## config.mk

```make
export PLATFORM = asap7
export DESIGN_NAME = traffic_input_conditioner
export DESIGN_NICKNAME = d
export VERILOG_FILES = /design/src/rtl/traffic_pkg.sv /design/src/rtl/debounce_cell.sv /design/src/rtl/traffic_input_conditioner.sv
export SDC_FILE = /design/constraint.sdc
export NUM_CORES = 1
export LEC_CHECK = 0
export BUFFER_PORTS_ARGS = -buffer_cell BUFx2_ASAP7_75t_R
export CAP_MARGIN = 20
export CORE_MARGIN = 1
export CORE_UTILIZATION = 55
export CORNER = BC
export DETAILED_ROUTE_END_ITERATION = 6
export PLACE_DENSITY = 0.79
export SLEW_MARGIN = 10
export SYNTH_ARGS = -nofsm -noshare
export SYNTH_HDL_FRONTEND = slang
export SYNTH_SLANG_ARGS = --single-unit
```

## constraint.sdc

```tcl
# times in ps, capacitances in fF
create_clock -name clk -period 454 [get_ports clk]
set_clock_uncertainty 5 [all_clocks]
set_input_delay 68.1 -clock clk [delete_from_list [all_inputs] [get_ports clk]]
set_output_delay 68.1 -clock clk [all_outputs]
set_load 2 [all_outputs]
```

## src/rtl/traffic_pkg.sv

```systemverilog
// Shared types and helpers for the traffic light controller input front-end.
// Field geometry, commit FSM states and the zero-field clamp.
package traffic_pkg;

    localparam int FIELD_W    = 4;
    localparam int NUM_FIELDS = 3;
    localparam int CFG_W      = FIELD_W * NUM_FIELDS;
    localparam logic [FIELD_W-1:0] MIN_FIELD = 4'd1;

    typedef enum logic [1:0] {
        IDLE,
        SETTLE,
        COMMIT
    } commit_state_e;

    // A zero field would stall the controller, so it is raised to the minimum.
    function automatic logic [CFG_W-1:0] clamp_cfg(input logic [CFG_W-1:0] raw);
        logic [CFG_W-1:0] res;
        res = raw;
        for (int f = 0; f < NUM_FIELDS; f++) begin
            if (raw[f*FIELD_W +: FIELD_W] == '0) begin
                res[f*FIELD_W +: FIELD_W] = MIN_FIELD;
            end
        end
        return res;
    endfunction

endpackage

```

## src/rtl/debounce_cell.sv

```systemverilog
// Two-flop synchroniser followed by a counting debouncer for one board input.
// The stable value flips only after DEBOUNCE_CYCLES consecutive differing samples.
module debounce_cell #(
    parameter int   DEBOUNCE_CYCLES = 16,
    parameter logic RST_VAL         = 1'b0
) (
    input  logic clk_i,
    input  logic rst_ni,
    input  logic raw_i,
    output logic stable_o
);

    localparam int CW = (DEBOUNCE_CYCLES > 2) ? $clog2(DEBOUNCE_CYCLES) : 1;
    localparam logic [CW-1:0] CNT_MAX = CW'(DEBOUNCE_CYCLES - 1);

    logic          sync1_q, sync2_q;
    logic          stable_q, stable_d;
    logic [CW-1:0] cnt_q, cnt_d;

    always_ff @(posedge clk_i or negedge rst_ni) begin
        if (!rst_ni) begin
            sync1_q  <= RST_VAL;
            sync2_q  <= RST_VAL;
            stable_q <= RST_VAL;
            cnt_q    <= '0;
        end else begin
            sync1_q  <= raw_i;
            sync2_q  <= sync1_q;
            stable_q <= stable_d;
            cnt_q    <= cnt_d;
        end
    end

    // Any return to the stable value restarts the count, discarding short bounces.
    always_comb begin
        stable_d = stable_q;
        cnt_d    = '0;
        if (sync2_q != stable_q) begin
            if (cnt_q == CNT_MAX) begin
                stable_d = sync2_q;
            end else begin
                cnt_d = cnt_q + 1'b1;
            end
        end
    end

    assign stable_o = stable_q;

endmodule

```

## src/rtl/traffic_input_conditioner.sv

```systemverilog
// Debounces the board switches/button and commits clamped switch config after it settles.
// Optional CFG_LOCK_EN: while the mode switch is on, config commits are held off.
module traffic_input_conditioner
    import traffic_pkg::*;
#(
    parameter int               DEBOUNCE_CYCLES = 16,
    parameter int               SETTLE_CYCLES   = 8,
    parameter logic [CFG_W-1:0] RESET_CFG       = 12'hFF2
) (
    input  logic             clk,
    input  logic             rst,
    input  logic [CFG_W-1:0] sw_raw,
    input  logic             sw_mode_raw,
    input  logic             btn_ctrl_raw,
    output logic [CFG_W-1:0] sw_led,
    output logic             controll_led,
    output logic             sw_mode,
    output logic             cfg_update
);

    localparam int NUM_IN = CFG_W + 2;
    localparam logic [NUM_IN-1:0] RST_VALS = {2'b00, RESET_CFG};
    localparam int SCW = (SETTLE_CYCLES > 2) ? $clog2(SETTLE_CYCLES) : 1;
    localparam logic [SCW-1:0] SCNT_MAX = SCW'(SETTLE_CYCLES - 1);

    logic [NUM_IN-1:0] raw_all, stable_all;
    logic [CFG_W-1:0]  cfg_next;
    logic              mode_stable, btn_stable;

    assign raw_all = {btn_ctrl_raw, sw_mode_raw, sw_raw};

    for (genvar i = 0; i < NUM_IN; i++) begin : g_cell
        debounce_cell #(
            .DEBOUNCE_CYCLES(DEBOUNCE_CYCLES),
            .RST_VAL        (RST_VALS[i])
        ) u_cell (
            .clk_i   (clk),
            .rst_ni  (rst),
            .raw_i   (raw_all[i]),
            .stable_o(stable_all[i])
        );
    end

    assign cfg_next    = clamp_cfg(stable_all[CFG_W-1:0]);
    assign mode_stable = stable_all[CFG_W];
    assign btn_stable  = stable_all[CFG_W+1];

    commit_state_e    state_q, state_d;
    logic [SCW-1:0]   cnt_q, cnt_d;
    logic [CFG_W-1:0] cfg_prev_q, sw_led_q;
    logic             cfg_update_q, commit_en;
    logic             btn_prev_q, ctrl_led_q, ctrl_led_d;

    always_ff @(posedge clk or negedge rst) begin
        if (!rst) begin
            state_q    <= IDLE;
            cnt_q      <= '0;
            cfg_prev_q <= clamp_cfg(RESET_CFG);
        end else begin
            state_q    <= state_d;
            cnt_q      <= cnt_d;
            cfg_prev_q <= cfg_next;
        end
    end

    always_comb begin
        state_d = state_q;
        cnt_d   = cnt_q;
        case (state_q)
            IDLE: begin
                if (cfg_next != sw_led_q) begin
                    state_d = SETTLE;
                    cnt_d   = '0;
                end
            end
            SETTLE: begin
                if (cfg_next == sw_led_q) begin
                    state_d = IDLE;
                end else if (cfg_next != cfg_prev_q) begin
                    cnt_d = '0;
                end else if (cnt_q == SCNT_MAX) begin
                    state_d = COMMIT;
                end else begin
                    cnt_d = cnt_q + 1'b1;
                end
            end
            default: state_d = IDLE;
        endcase
`ifdef CFG_LOCK_EN
        if (mode_stable) begin
            state_d = IDLE;
        end
`endif
    end

    always_comb begin
        commit_en = (state_q == COMMIT);
    end

    assign ctrl_led_d = ctrl_led_q ^ (btn_stable & ~btn_prev_q);

    always_ff @(posedge clk or negedge rst) begin
        if (!rst) begin
            sw_led_q     <= RESET_CFG;
            cfg_update_q <= 1'b0;
            btn_prev_q   <= 1'b0;
            ctrl_led_q   <= 1'b0;
        end else begin
            if (commit_en) begin
                sw_led_q <= cfg_next;
            end
            cfg_update_q <= commit_en;
            btn_prev_q   <= btn_stable;
            ctrl_led_q   <= ctrl_led_d;
        end
    end

    assign sw_led       = sw_led_q;
    assign cfg_update   = cfg_update_q;
    assign controll_led = ctrl_led_q;
    assign sw_mode      = mode_stable;

endmodule

```

Word level (Yosys, flattened, before mapping)
Index checks and enable logic that the tools add are counted.

word-level totals
  output and inout bits = 15
  logic and storage cells = 182
  register bits after elaboration = 130
  input port bits = 16

cells by class
  reduce and logical (&&, ||, !) cells = 21
  multiplexer cells = 41
  $add $sub $neg = 15
  bitwise operators = 3
  equal/unequal tests = 39

operators by type and width
  operator                                        count
  two-way mux 4 bit                               31
  adder 4 x 1 -> 4 bit (second input constant)    14
  == test 4 bit (second input constant)           14
  AND reduction 2 bit                             14
  != test 12 bit                                  2
  != test 1 bit                                   14
  == test 12 bit                                  1
  zero test 4 bit                                 3
  two-way mux 3 bit                               4
  != test 3 bit (second input constant)           3
  two-way mux 2 bit                               4
  case mux 3 bit (2 select lines)                 1
  != test 2 bit (second input constant)           2
  case mux 2 bit (2 select lines)                 1
  AND reduction 4 bit                             1
  adder 3 x 1 -> 3 bit (second input constant)    1
  == test 3 bit (second input constant)           1
  AND reduction 3 bit                             1
  == test 2 x 1 -> 1 bit (second input constant)  1
  == test 2 bit (second input constant)           1
  zero test 2 bit                                 1
  nonzero test 2 bit                              1
  bitwise AND 1 bit                               1
  inverter 1 bit                                  1
  XOR 1 bit                                       1

Logic depth before layout (Yosys ltp)
Gate-level depths: netlist (run 1).

  word-level depth = 6
  depth in mapped cells = 7
  depth with buffers taken out = 6

Hierarchy
From an unflattened synthesis (run 1), not the netlist that was laid out.

second synthesis, totals
  cell total of the unflattened synthesis = 466
  area, all modules = 80.700 sq um

by module, submodules not included
  module                     cells an instance  seq. area each (sq um)  times used  area an instance (sq um)
  debounce_cell              23                 2.654                   14          4.082
  traffic_input_conditioner  144                12.131                  1           23.547

Worst setup path before layout (run 1)
Ideal clock, no wire load.

  path type = flip-flop to flip-flop
  start = register g_cell[3].u_cell.stable_q
  end = register cnt_q[0]
  cell stages (with the launch flop) = 7
  path buffers = 0
  arrival time = 194.4 ps
  slack = 239.7 ps
  clock period less this slack = 214.3 ps
  setup time = 14.8 ps
  data required time = 434.2 ps
  cells stage by stage = DFFASRHQNx1 > XNOR2x2 > AND4x1 > AND4x1 > AND4x2 > AO221x1 > AO32x2

on the way
  cells in the longest elaborated chain, start to end = 6
  elaborated cells on any way between the ends = 12
  classes of those cells = eq/ne: 6; mux: 4; reduce/logical: 2

ends and longest elaborated chain
  element                          line                             text
  start: declaration               debounce_cell.sv:17              logic stable_q, stable_d;
  start signal: assignment         debounce_cell.sv:29              stable_q <= stable_d;
  zero test 4 bit                  traffic_pkg.sv:21                if (raw[f*FIELD_W +: FIELD_W] == '0) begin
  two-way mux 4 bit (*)            traffic_pkg.sv:21
  != test 12 bit                   traffic_input_conditioner.sv:79  end else if (cfg_next != cfg_prev_q) begin
  two-way mux 3 bit                traffic_input_conditioner.sv:79
  two-way mux 3 bit                traffic_input_conditioner.sv:77  if (cfg_next == sw_led_q) begin
  case mux 3 bit (2 select lines)  traffic_input_conditioner.sv:69  case (state_q)
  end signal: assignment           traffic_input_conditioner.sv:61  cnt_q <= cnt_d;
  end: declaration                 traffic_input_conditioner.sv:49  logic [SCW-1:0] cnt_q, cnt_d;

Every way passes the cells marked *; elsewhere a longest branch is shown, timed or not. The select of a mux whose other input is x is not followed.
A chain may end at the register's enable or synchronous reset.

Worst setup path after layout (run 1)
  start = register g_cell[10].u_cell.stable_q
  end = register cnt_q[0]

on the way
  cells in the longest elaborated chain, start to end = 6
  elaborated cells on any way between the ends = 12
  classes of those cells = eq/ne: 6; mux: 4; reduce/logical: 2

ends and longest elaborated chain
  element                          line
  start: declaration               debounce_cell.sv:17
  start signal: assignment         debounce_cell.sv:29
  zero test 4 bit                  traffic_pkg.sv:21
  two-way mux 4 bit (*)            traffic_pkg.sv:21
  != test 12 bit                   traffic_input_conditioner.sv:79
  two-way mux 3 bit                traffic_input_conditioner.sv:79
  two-way mux 3 bit                traffic_input_conditioner.sv:77
  case mux 3 bit (2 select lines)  traffic_input_conditioner.sv:69

Marked as above.

==> results of run 1 <==
-- final cells by class --
| class | count | area (sq um) | share of cell area |
|---|---|---|---|
| Tap cell | 88 | 2.57 | 0.0265 |
| Clock inverter | 9 | 0.816 | 0.00843 |
| Tie cell | 130 | 5.69 | 0.0587 |
| Timing Repair Buffer | 46 | 3.46 | 0.0357 |
| Multi-Input combinational cell | 253 | 27.7 | 0.287 |
| Sequential cell | 130 | 49.3 | 0.509 |
| Inverter | 60 | 2.67 | 0.0276 |
| Clock buffer | 23 | 4.59 | 0.0474 |
-- sequential cells by signal, indices dropped and copies added, names as in the netlist --
signal and flops:
g_cell.u_cell.cnt_q 56, g_cell.u_cell.stable_o 14, g_cell.u_cell.sync1_q 14, g_cell.u_cell.sync2_q 14, cfg_prev_q 12, sw_led 12
cnt_q 3, state_q 2, btn_prev_q 1, cfg_update 1, controll_led 1
-- cells in the final DEF (no fill, tap or decap), types with 2 or more instances in the layout --
master and instances:
AND2x2 33, BUFx2 43, INVx2 3, BUFx3 2, OA211x2 3, TIEHIx1 130
BUFx8 3, AO21x1 4, OA21x2 27, INVx5 5, INVx1 57, AOI21x1 2
NAND2x2 2, OR2x2 14, AND4x1 3, BUFx12 3, AND3x1 32, OAI21x1 15
XOR2x2 32, NAND2x1 31, XNOR2x1 7, BUFx10 16, OR4x1 2, OR3x1 24
XNOR2x2 7, DFFASRHQNx1 130, AO221x1 2, INVx3 3, AO22x1 3
-- logic make-up after synthesis --
kind of cell           after synthesis  synth area share
other                                1          0.000541
buffers and inverters               69            0.0472
flip-flops                         130             0.609
XOR/XNOR                            47            0.0946
AND/OR/NAND/NOR                    147             0.166
AO/OA/AOI/OAI                       59            0.0820
-- path summary, 6_finish.rpt --
kind                                       startpoint                         end  slack [ps]
max                        g_cell[10].u_cell.stable_o                    cnt_q[0]         214
min                                         sw_raw[9]    g_cell[9].u_cell.sync1_q          10
max reg2reg                g_cell[10].u_cell.stable_o                    cnt_q[0]         214
min reg2reg                 g_cell[10].u_cell.sync1_q   g_cell[10].u_cell.sync2_q          22
max in group asynchronous                         rst                   sw_led[1]         302
min in group asynchronous                         rst  g_cell[10].u_cell.cnt_q[0]          27
-- worst register-to-register path, delay by kind of cell, from the launching register on --
kind	cells	stage delay (ps)
AOI/OAI and AO/OA	2	47
xor gates and xnor gates	1	23
DFF	1	66
and+or+nand+nor	3	81
-- through the flow --
stage	cells	hold slack [ps]	setup WS (ps)	util
after floorplan	582	25.8	240	-
after global placement	693	26.1	226	0.629
after detailed placement	693	26.1	222	0.629
after CTS	739	9.04	218	0.674
after global routing	739	7.73	211	0.674
final	739	9.77	214	0.674
-- power by group --
| group | internal, mW | switching, mW |
|---|---|---|
| clock | 0.294 | 0.185 |
| sequential | 0.337 | 0.0282 |
| combinational | 0.115 | 0.107 |
-- layer usage --
layer | vias to the layer above | global-route usage
M7 | - | 0
M3 | 229 | 0.166
M2 | 2545 | 0.170
M1 | 1672 | -
M5 | 0 | 0.0264
M6 | 0 | 0
M4 | 37 | 0.0314
-- synthesized netlist by cell type --
library cell  instances  area share
BUFx6f                6       0.011
AND4x1                3      0.0038
AND4x2                1      0.0014
TIEHIx1               1     0.00054
NOR2x1                1      0.0011
DFFASRHQNx1         130        0.61
BUFx2                 1     0.00090
AO21x1                4      0.0043
INVx1                57       0.031
AO22x1                3      0.0049
NOR3x1                1      0.0020
AND2x2               33       0.036
OA21x2               27       0.034
XNOR2x2               7       0.014
NAND2x2               2      0.0036
AOI21x1               2      0.0029
AO211x2               1      0.0029
OR4x1                 2      0.0025
NAND3x1               1      0.0020
INVx2                 3      0.0022
XOR2x2               32       0.063
AO32x2                1      0.0016
NAND2x1              31       0.034
OA211x2               3      0.0043
OR3x1                24       0.026
BUFx4f                1      0.0014
XNOR2x1               7       0.015
XOR2x1                1      0.0022
OR2x2                14       0.015
AO221x1               2      0.0036
AND3x1               32       0.035
OAI21x1              15       0.022
AND5x1                1      0.0014
NAND3x2               1      0.0036
BUFx3                 1      0.0011
OA22x2                1      0.0018
==> flow_summary.toml, run 1 <==
[sta]
setup_viol = 0
period_share = 0.528
hold_viol = 0
setup_tns_ps = 0
grt_setup_unrepaired = "no"
max-slew-margin-rel = 0.533
fmax_mhz = 4180
worst_slew_pin_slew_ps = 149
maxSlewViolCount = 0
min_period_ps = 240

[critical_path]
path_common_cell = "AND4x1"
critical_path_depth = 6
critical_path_class = "flip-flop to flip-flop"
cp_top_family = "simple AND/OR/NAND/NOR gates"
cpPeakStageDelay_ps = 66
cp-end-kind = "flip-flop"
crit_path_start_kind = "flip-flop"
cp_cell_sequence = "XNOR2x1 -> AND4x1 -> AND4x1 -> AND4x2 -> AO221x1 -> AO32x2"
worstPathRequired_ps = 495
r2r_cells = 6
cp.arrival_ps = 281
cp_max_fo = 6
slowest_stage = "DFFASRHQNx1"
path_buf_inv = 0

[clock_tree]
cts.reportedPaths.clkPinSlew_ps = 12
clockRootBuffer = "BUFx4"
cts_setup_buffers = 0
cts_sinks = 130
cts_max_level = 4
cts_buffer_depth = 2
cts_resized = 0
cts_tree = "built"
clock_latency_ps = 63
cts_hold_buf = 14
numCtsBuffers = 17

[routing]
post_drt_wl_per_cell_um = 1.62
m3_length_um = 655
drt_iter0_drc = 131
drt_pass1_iterations = 4
topRoutingLayerUsed = "M5"
ant_nets = 0
wl_m4_um = 100
vias = 4483
drt_wl_total_um = 1200
wl_m2_um = 408
drc = 0
viasPerCell = 6.07

[synth]
syn_inst = 453
yosys_warnings = 1
ys_ff_latch = 130
ys_seq_area_frac = 0.609
ys_types = 36
syn_area_sq_um = 80.9
avgSynthCellArea_sq_um = 0.179

[final_layout]
stdcell_area_sq_um = 96.8
areaGrowthSynthToFinish_pct = 19.7
nNetsFinal = 654
diodes = 0
final.fill_count = 654
layout-drive-gt1-share = 0.313

[global_route]
grt_use_total = 0.0800
grt_first_pass_wirelength_um = 2020
grt_start_max_net_pins = 60
grt-ovfl-total = 0
grt_pass1_vias = 4398

[hold_path]
hold_class = "input pin to flip-flop"
worstHoldPathCells = 2

[pwr]
total_leakage_power_nw = 46.0
p_per_area_nw_per_um2 = 11000
p_total_mw = 1.07
ir_worst_vdd_mv = 3.57

[placed_design]
dp_hpwl_um = 850
placed_cell_area_sq_um = 90.4
port_buffers = 30
globalplace.congestion = 0.560

[floorplanning]
die_area_sq_um = 200
die_w_um = 14.1
row_count = 44
core-area_sq_um = 144
start_util = 0.563
ios = 31
dieHeight_um = 14.1

[job]
max-cap-violations = 0

[run_status]
outcome = "completed"
(Power assumes the default switching activity.)
==> run 2: changes to the inputs <==
Clock period 454 ps to 224 ps, I/O delays scaled along.
==> run 2 against run 1 <==
  * Clock-buffer cell count up 2
  * Clock power is 110% higher
  * Non-clock buffer count up 63
  * Flip-flop and latch count did not move
  * Power rose by 110%
  * Sequential power is 100% higher
  * Sequential share of layout area down 2.7 points
  * Largest power group unchanged
==> flow_summary.toml, run 2 (synthesis results as in run 1) <==
[clock_tree]
cts_sinks = 130
cts.reportedPaths.clkPinSlew_ps = 12
cts_tree = "built"
clock_latency_ps = 65
cts_buffer_depth = 2
clockRootBuffer = "BUFx4"
numCtsBuffers = 17
cts_max_level = 4

[placed_design]
globalplace.congestion = 0.548
port_buffers = 30
dp_hpwl_um = 889

[sta]
fmax_mhz = 4520
setup_viol = 0
maxSlewViolCount = 0
period_share = 0.987
setup_tns_ps = 0
hold_viol = 0
worst_slew_pin_slew_ps = 74.8
min_period_ps = 221
max-slew-margin-rel = 0.766
grt_setup_unrepaired = "no"

[final_layout]
nNetsFinal = 717
layout_common_cells = "DFFASRHQNx1 (130), TIEHIx1 (130), BUFx2 (89)"
final_core_util = 0.712
areaGrowthSynthToFinish_pct = 26.4
regArea_sq_um = 49.3
multiInputGateArea_sq_um = 27.7
largest_reg_flops = 56
diodes = 0
final.fill_count = 645
layout-drive-gt1-share = 0.374
regMostFlops = "g_cell.u_cell.cnt_q"

[routing]
post_drt_wl_per_cell_um = 1.62
viasPerCell = 6.10
vias = 4894
ant_nets = 0
drc = 0
drt_iter0_drc = 64
drt_pass1_iterations = 4
drt_wl_total_um = 1300

[pwr]
ir_worst_vdd_mv = 5.44
p_per_area_nw_per_um2 = 21800
internal_power_mw = 1.58
p_sw_frac = 0.293
p_sw_mw = 0.653
total_leakage_power_nw = 50.7
combPwrFrac = 0.216
p_total_mw = 2.23
clkPwrFrac = 0.453
pwr-share-seq = 0.331

[critical_path]
crit_path_start_kind = "flip-flop"
worstPathRequired_ps = 268
cp.arrival_ps = 265
cp-end-kind = "flip-flop"
ff2ff_setup_slack_ps = 3
cp_max_fo = 5
critical_path_class = "flip-flop to flip-flop"

[floorplanning]
die_area_sq_um = 200
core-area_sq_um = 144
die_w_um = 14.1
start_util = 0.563
ios = 31
dieHeight_um = 14.1
row_count = 44

[global_route]
grt-busiest-layer = "M3"
grt_start_max_net_pins = 27
grtUsagem2 = 0.177
grt-ovfl-total = 0
grt_first_pass_wirelength_um = 2150
m4_usage = 0.0342
grt_use_total = 0.0862
grt_pass1_vias = 4696
grtUsagem3 = 0.184

[run_status]
outcome = "completed"

[hold_path]
hold_class = "input pin to async pin"

[job]
max-cap-violations = 0
[run 2: cell types whose count changed in the layout (fill, tap and decap cells not counted), sizes merged]
cell	previous run	this run
CKINVDC	0	1
INV	69	66
BUF	69	134
[run 2: cell type report]
class                   count  area share
clock buffers              25      0.0489
inverters                  60      0.0261
repair buffers            109      0.0828
tie cells                 130      0.0556
clock inverters             7     0.00841
flip-flops and latches    130       0.482
multi-input cells         253       0.271
well taps                  88      0.0251
[run 2: worst paths after layout]
kind,startpoint,to,depth (start not counted)
worst max-delay path,g_cell[10].u_cell.stable_o,cnt_q[0],6
worst min-delay path,rst,g_cell[11].u_cell.stable_o,4
min in group clk,btn_ctrl_raw,g_cell[13].u_cell.sync1_q,5
max in group asynchronous,rst,g_cell[3].u_cell.cnt_q[3],6
worst max register to register,g_cell[10].u_cell.stable_o,cnt_q[0],6
worst min register to register,g_cell[1].u_cell.sync1_q,g_cell[1].u_cell.sync2_q,1
[run 2: critical path: stages, from the launching register on]
cell and delay, ps:
DFFASRHQNx1 57, XNOR2x1 20, AND4x1 24, AND4x1 25, AND4x2 32, AO221x1 23, AO32x2 22
[run 2: repair_timing]
item | 4_1_cts | 5_1_grt
endpoints found under the hold margin | 40 | 1
setup endpoints to repair | 0 | 0
hold buffers | 59 | 1
gates resized for setup | 0 | 0
setup buffers | 0 | 0
[run 2: through the flow]
step	setup WS [ps]	cells	instance area, sq um	hold slack, ps
after detailed placement	4.78	710	92.0	26.4
after floorplan	9.71	582	86.5	2.81
final	2.95	802	102	5.87
after CTS	1.66	801	102	0.712
after global routing	0.639	802	102	3.71
after global placement	9.24	710	92.0	26.3
[run 2: power by group through the flow]
stage          clock network (mW)  registers, mW  logic [mW]
2_1_floorplan                   0          0.744       0.360
3_3_place_gp                    0          0.749       0.444
3_5_place_dp                    0          0.752       0.452
6_report                     1.01          0.739       0.481
4_1_cts                      1.02          0.739       0.476
5_1_grt                      1.05          0.742       0.500
[run 2: layer usage]
metal / vias to the layer above / share of wire / wire length, um
M2: 2786 / 0.34 / 438
M7: - / 0 / 0
M3: 270 / 0.55 / 712
M4: 39 / 0.089 / 116
M5: 0 / 0.024 / 31
M1: 1799 / - / -
M6: 0 / 0 / 0
==> run 3: changes to the inputs <==
==> constraint.sdc (replaced) <==
# times in ps, capacitances in fF
create_clock -name clk -period 224 [get_ports clk]
set_clock_uncertainty 5 [all_clocks]
set_input_delay 44.8 -clock clk [delete_from_list [all_inputs] [get_ports clk]]
set_output_delay 44.8 -clock clk [all_outputs]
set_load 2 [all_outputs]
==> run 3 against run 2 <==
  * Die area unchanged
  * Power decreased by 3.0%
  * Sequential share of layout area increased by 0.82 points
  * Routed wire length decreased by 4.8%
  * Via count decreased by 2.3%
  * Flip-flop and latch count unchanged
  * Design area decreased by 1.7%
  * Utilization decreased by 1.2 points
  * First-iteration DRC count increased by 22%
  * Largest power group unchanged
  * Highest routed layer unchanged
==> flow_summary.toml, run 3 (synthesis results as in run 1) <==
[clock_tree]
cts_tree = "built"
cts_setup_buffers = 0
clockRootBuffer = "BUFx4"
cts_max_level = 4
numCtsBuffers = 17
cts_sinks = 130
cts_buffer_depth = 2
cts.reportedPaths.clkPinSlew_ps = 11
cts_resized = 0
clock_latency_ps = 62

[final_layout]
nNetsFinal = 701
largest_reg_flops = 56
multiInputGateArea_sq_um = 27.7
diodes = 0
final.fill_count = 645
regArea_sq_um = 49.3
regMostFlops = "g_cell.u_cell.cnt_q"
areaGrowthSynthToFinish_pct = 24.3
layout-drive-gt1-share = 0.360
layout_common_cells = "DFFASRHQNx1 (130), TIEHIx1 (130), BUFx2 (76)"

[placed_design]
globalplace.congestion = 0.548
dp_hpwl_um = 861
pre_cts_ws_ps = 5.45
port_buffers = 30

[critical_path]
cp_max_fo = 5
r2r_cells = 6
endpoint = "cnt_q[0]"
regToRegEndpoint = "cnt_q[0]"
crit_path_start_kind = "flip-flop"
critical_path_class = "flip-flop to flip-flop"
cp-startpoint = "g_cell[10].u_cell.stable_o"
worstPathRequired_ps = 266
r2r_start = "g_cell[10].u_cell.stable_o"
cp.arrival_ps = 263
ff2ff_setup_slack_ps = 3
cp-end-kind = "flip-flop"

[sta]
hold_viol = 0
fmax_mhz = 4530
setup_tns_ps = 0
worst_slew_pin_slew_ps = 98.6
max-slew-margin-rel = 0.692
grt_setup_unrepaired = "no"
fin_ws_ps = 3.16
period_share = 0.986
setup_viol = 0
maxSlewViolCount = 0
min_period_ps = 221

[global_route]
grt_use_total = 0.0831
grt_first_pass_wirelength_um = 2100
grt-ovfl-total = 0
grt_start_max_net_pins = 32
grt_pass1_vias = 4501

[routing]
drt_wl_total_um = 1240
vias = 4779
ant_nets = 0
post_drt_wl_per_cell_um = 1.57
drt_iter0_drc = 78
drt_pass1_iterations = 4
drc = 0
viasPerCell = 6.08

[pwr]
total_leakage_power_nw = 49.6
p_sw_mw = 0.633
p_sw_frac = 0.293
ir_worst_vdd_mv = 6.20
combPwrFrac = 0.218
pwr-share-seq = 0.342
p_per_area_nw_per_um2 = 21500
internal_power_mw = 1.53
clkPwrFrac = 0.440

[hold_path]
hold_class = "input pin to async pin"

[floorplanning]
row_count = 44
start_util = 0.563
ios = 31
core-area_sq_um = 144
die_w_um = 14.1
dieHeight_um = 14.1
die_area_sq_um = 200

[run_status]
outcome = "completed"

[job]
max-cap-violations = 0
-- run 3: critical path: stages, from the launching register on --
cell and delay (ps):
DFFASRHQNx1 56, XNOR2x1 20, AND4x1 23, AND4x1 25
AND4x2 31, AO221x1 22, AO32x2 22
-- run 3: power groups by stage --
| stage | Sequential [mW] | Clock, mW | Combinational, mW |
|---|---|---|---|
| floorplan | 0.744 | 0 | 0.360 |
| global placement | 0.749 | 0 | 0.445 |
| detailed placement | 0.751 | 0 | 0.452 |
| CTS | 0.739 | 0.960 | 0.470 |
| global route | 0.743 | 0.984 | 0.494 |
| finish | 0.739 | 0.952 | 0.472 |
-- run 3: metrics by stage --
stage          area (sq um)  cells  power (mW)   util  hold slack, ps
2_1_floorplan          86.5    582        1.10      -            14.0
3_5_place_dp           92.1    711        1.20  0.641            26.2
3_3_place_gp           92.1    711        1.19  0.641            26.2
5_1_grt                 101    786        2.22  0.700            1.21
4_1_cts                 101    785        2.17  0.699         0.00101
6_report                101    786        2.16  0.700            1.47
-- run 3: final cells by class --
cell class,instances,area share
inverter,60,0.0265
multi-input combinational,253,0.276
timing repair buffer,93,0.0728
sequential,130,0.490
tie,130,0.0565
clock buffer,27,0.0480
tap,88,0.0255
clock inverter,5,0.00478
-- run 3: how the worst min path moves through the flow --
stage,startpoint,end,slack [ps],cells after the start
2_1_floorplan,rst,cfg_prev_q[10],14,0
3_5_place_dp,g_cell[10].u_cell.sync1_q,g_cell[10].u_cell.sync2_q,26,1
3_3_place_gp,g_cell[10].u_cell.sync1_q,g_cell[10].u_cell.sync2_q,26,1
5_1_grt,rst,cnt_q[0],1,2
6_report,rst,cnt_q[0],1,2
4_1_cts,sw_raw[8],g_cell[8].u_cell.sync1_q,0.001,3
-- run 3: per-layer routing --
metal / part of all wire / wire length (um) / global-route usage
M5: 0.024 / 30 / 0.0262
M4: 0.090 / 111 / 0.0308
M6: 0 / 0 / 0
M7: 0 / 0 / 0
M3: 0.54 / 664 / 0.169
M2: 0.35 / 430 / 0.183
-- run 3: repair_timing --
item,CTS,global route
hold endpoints to repair,33,1
setup endpoints to repair,0,1
hold buffers,42,1
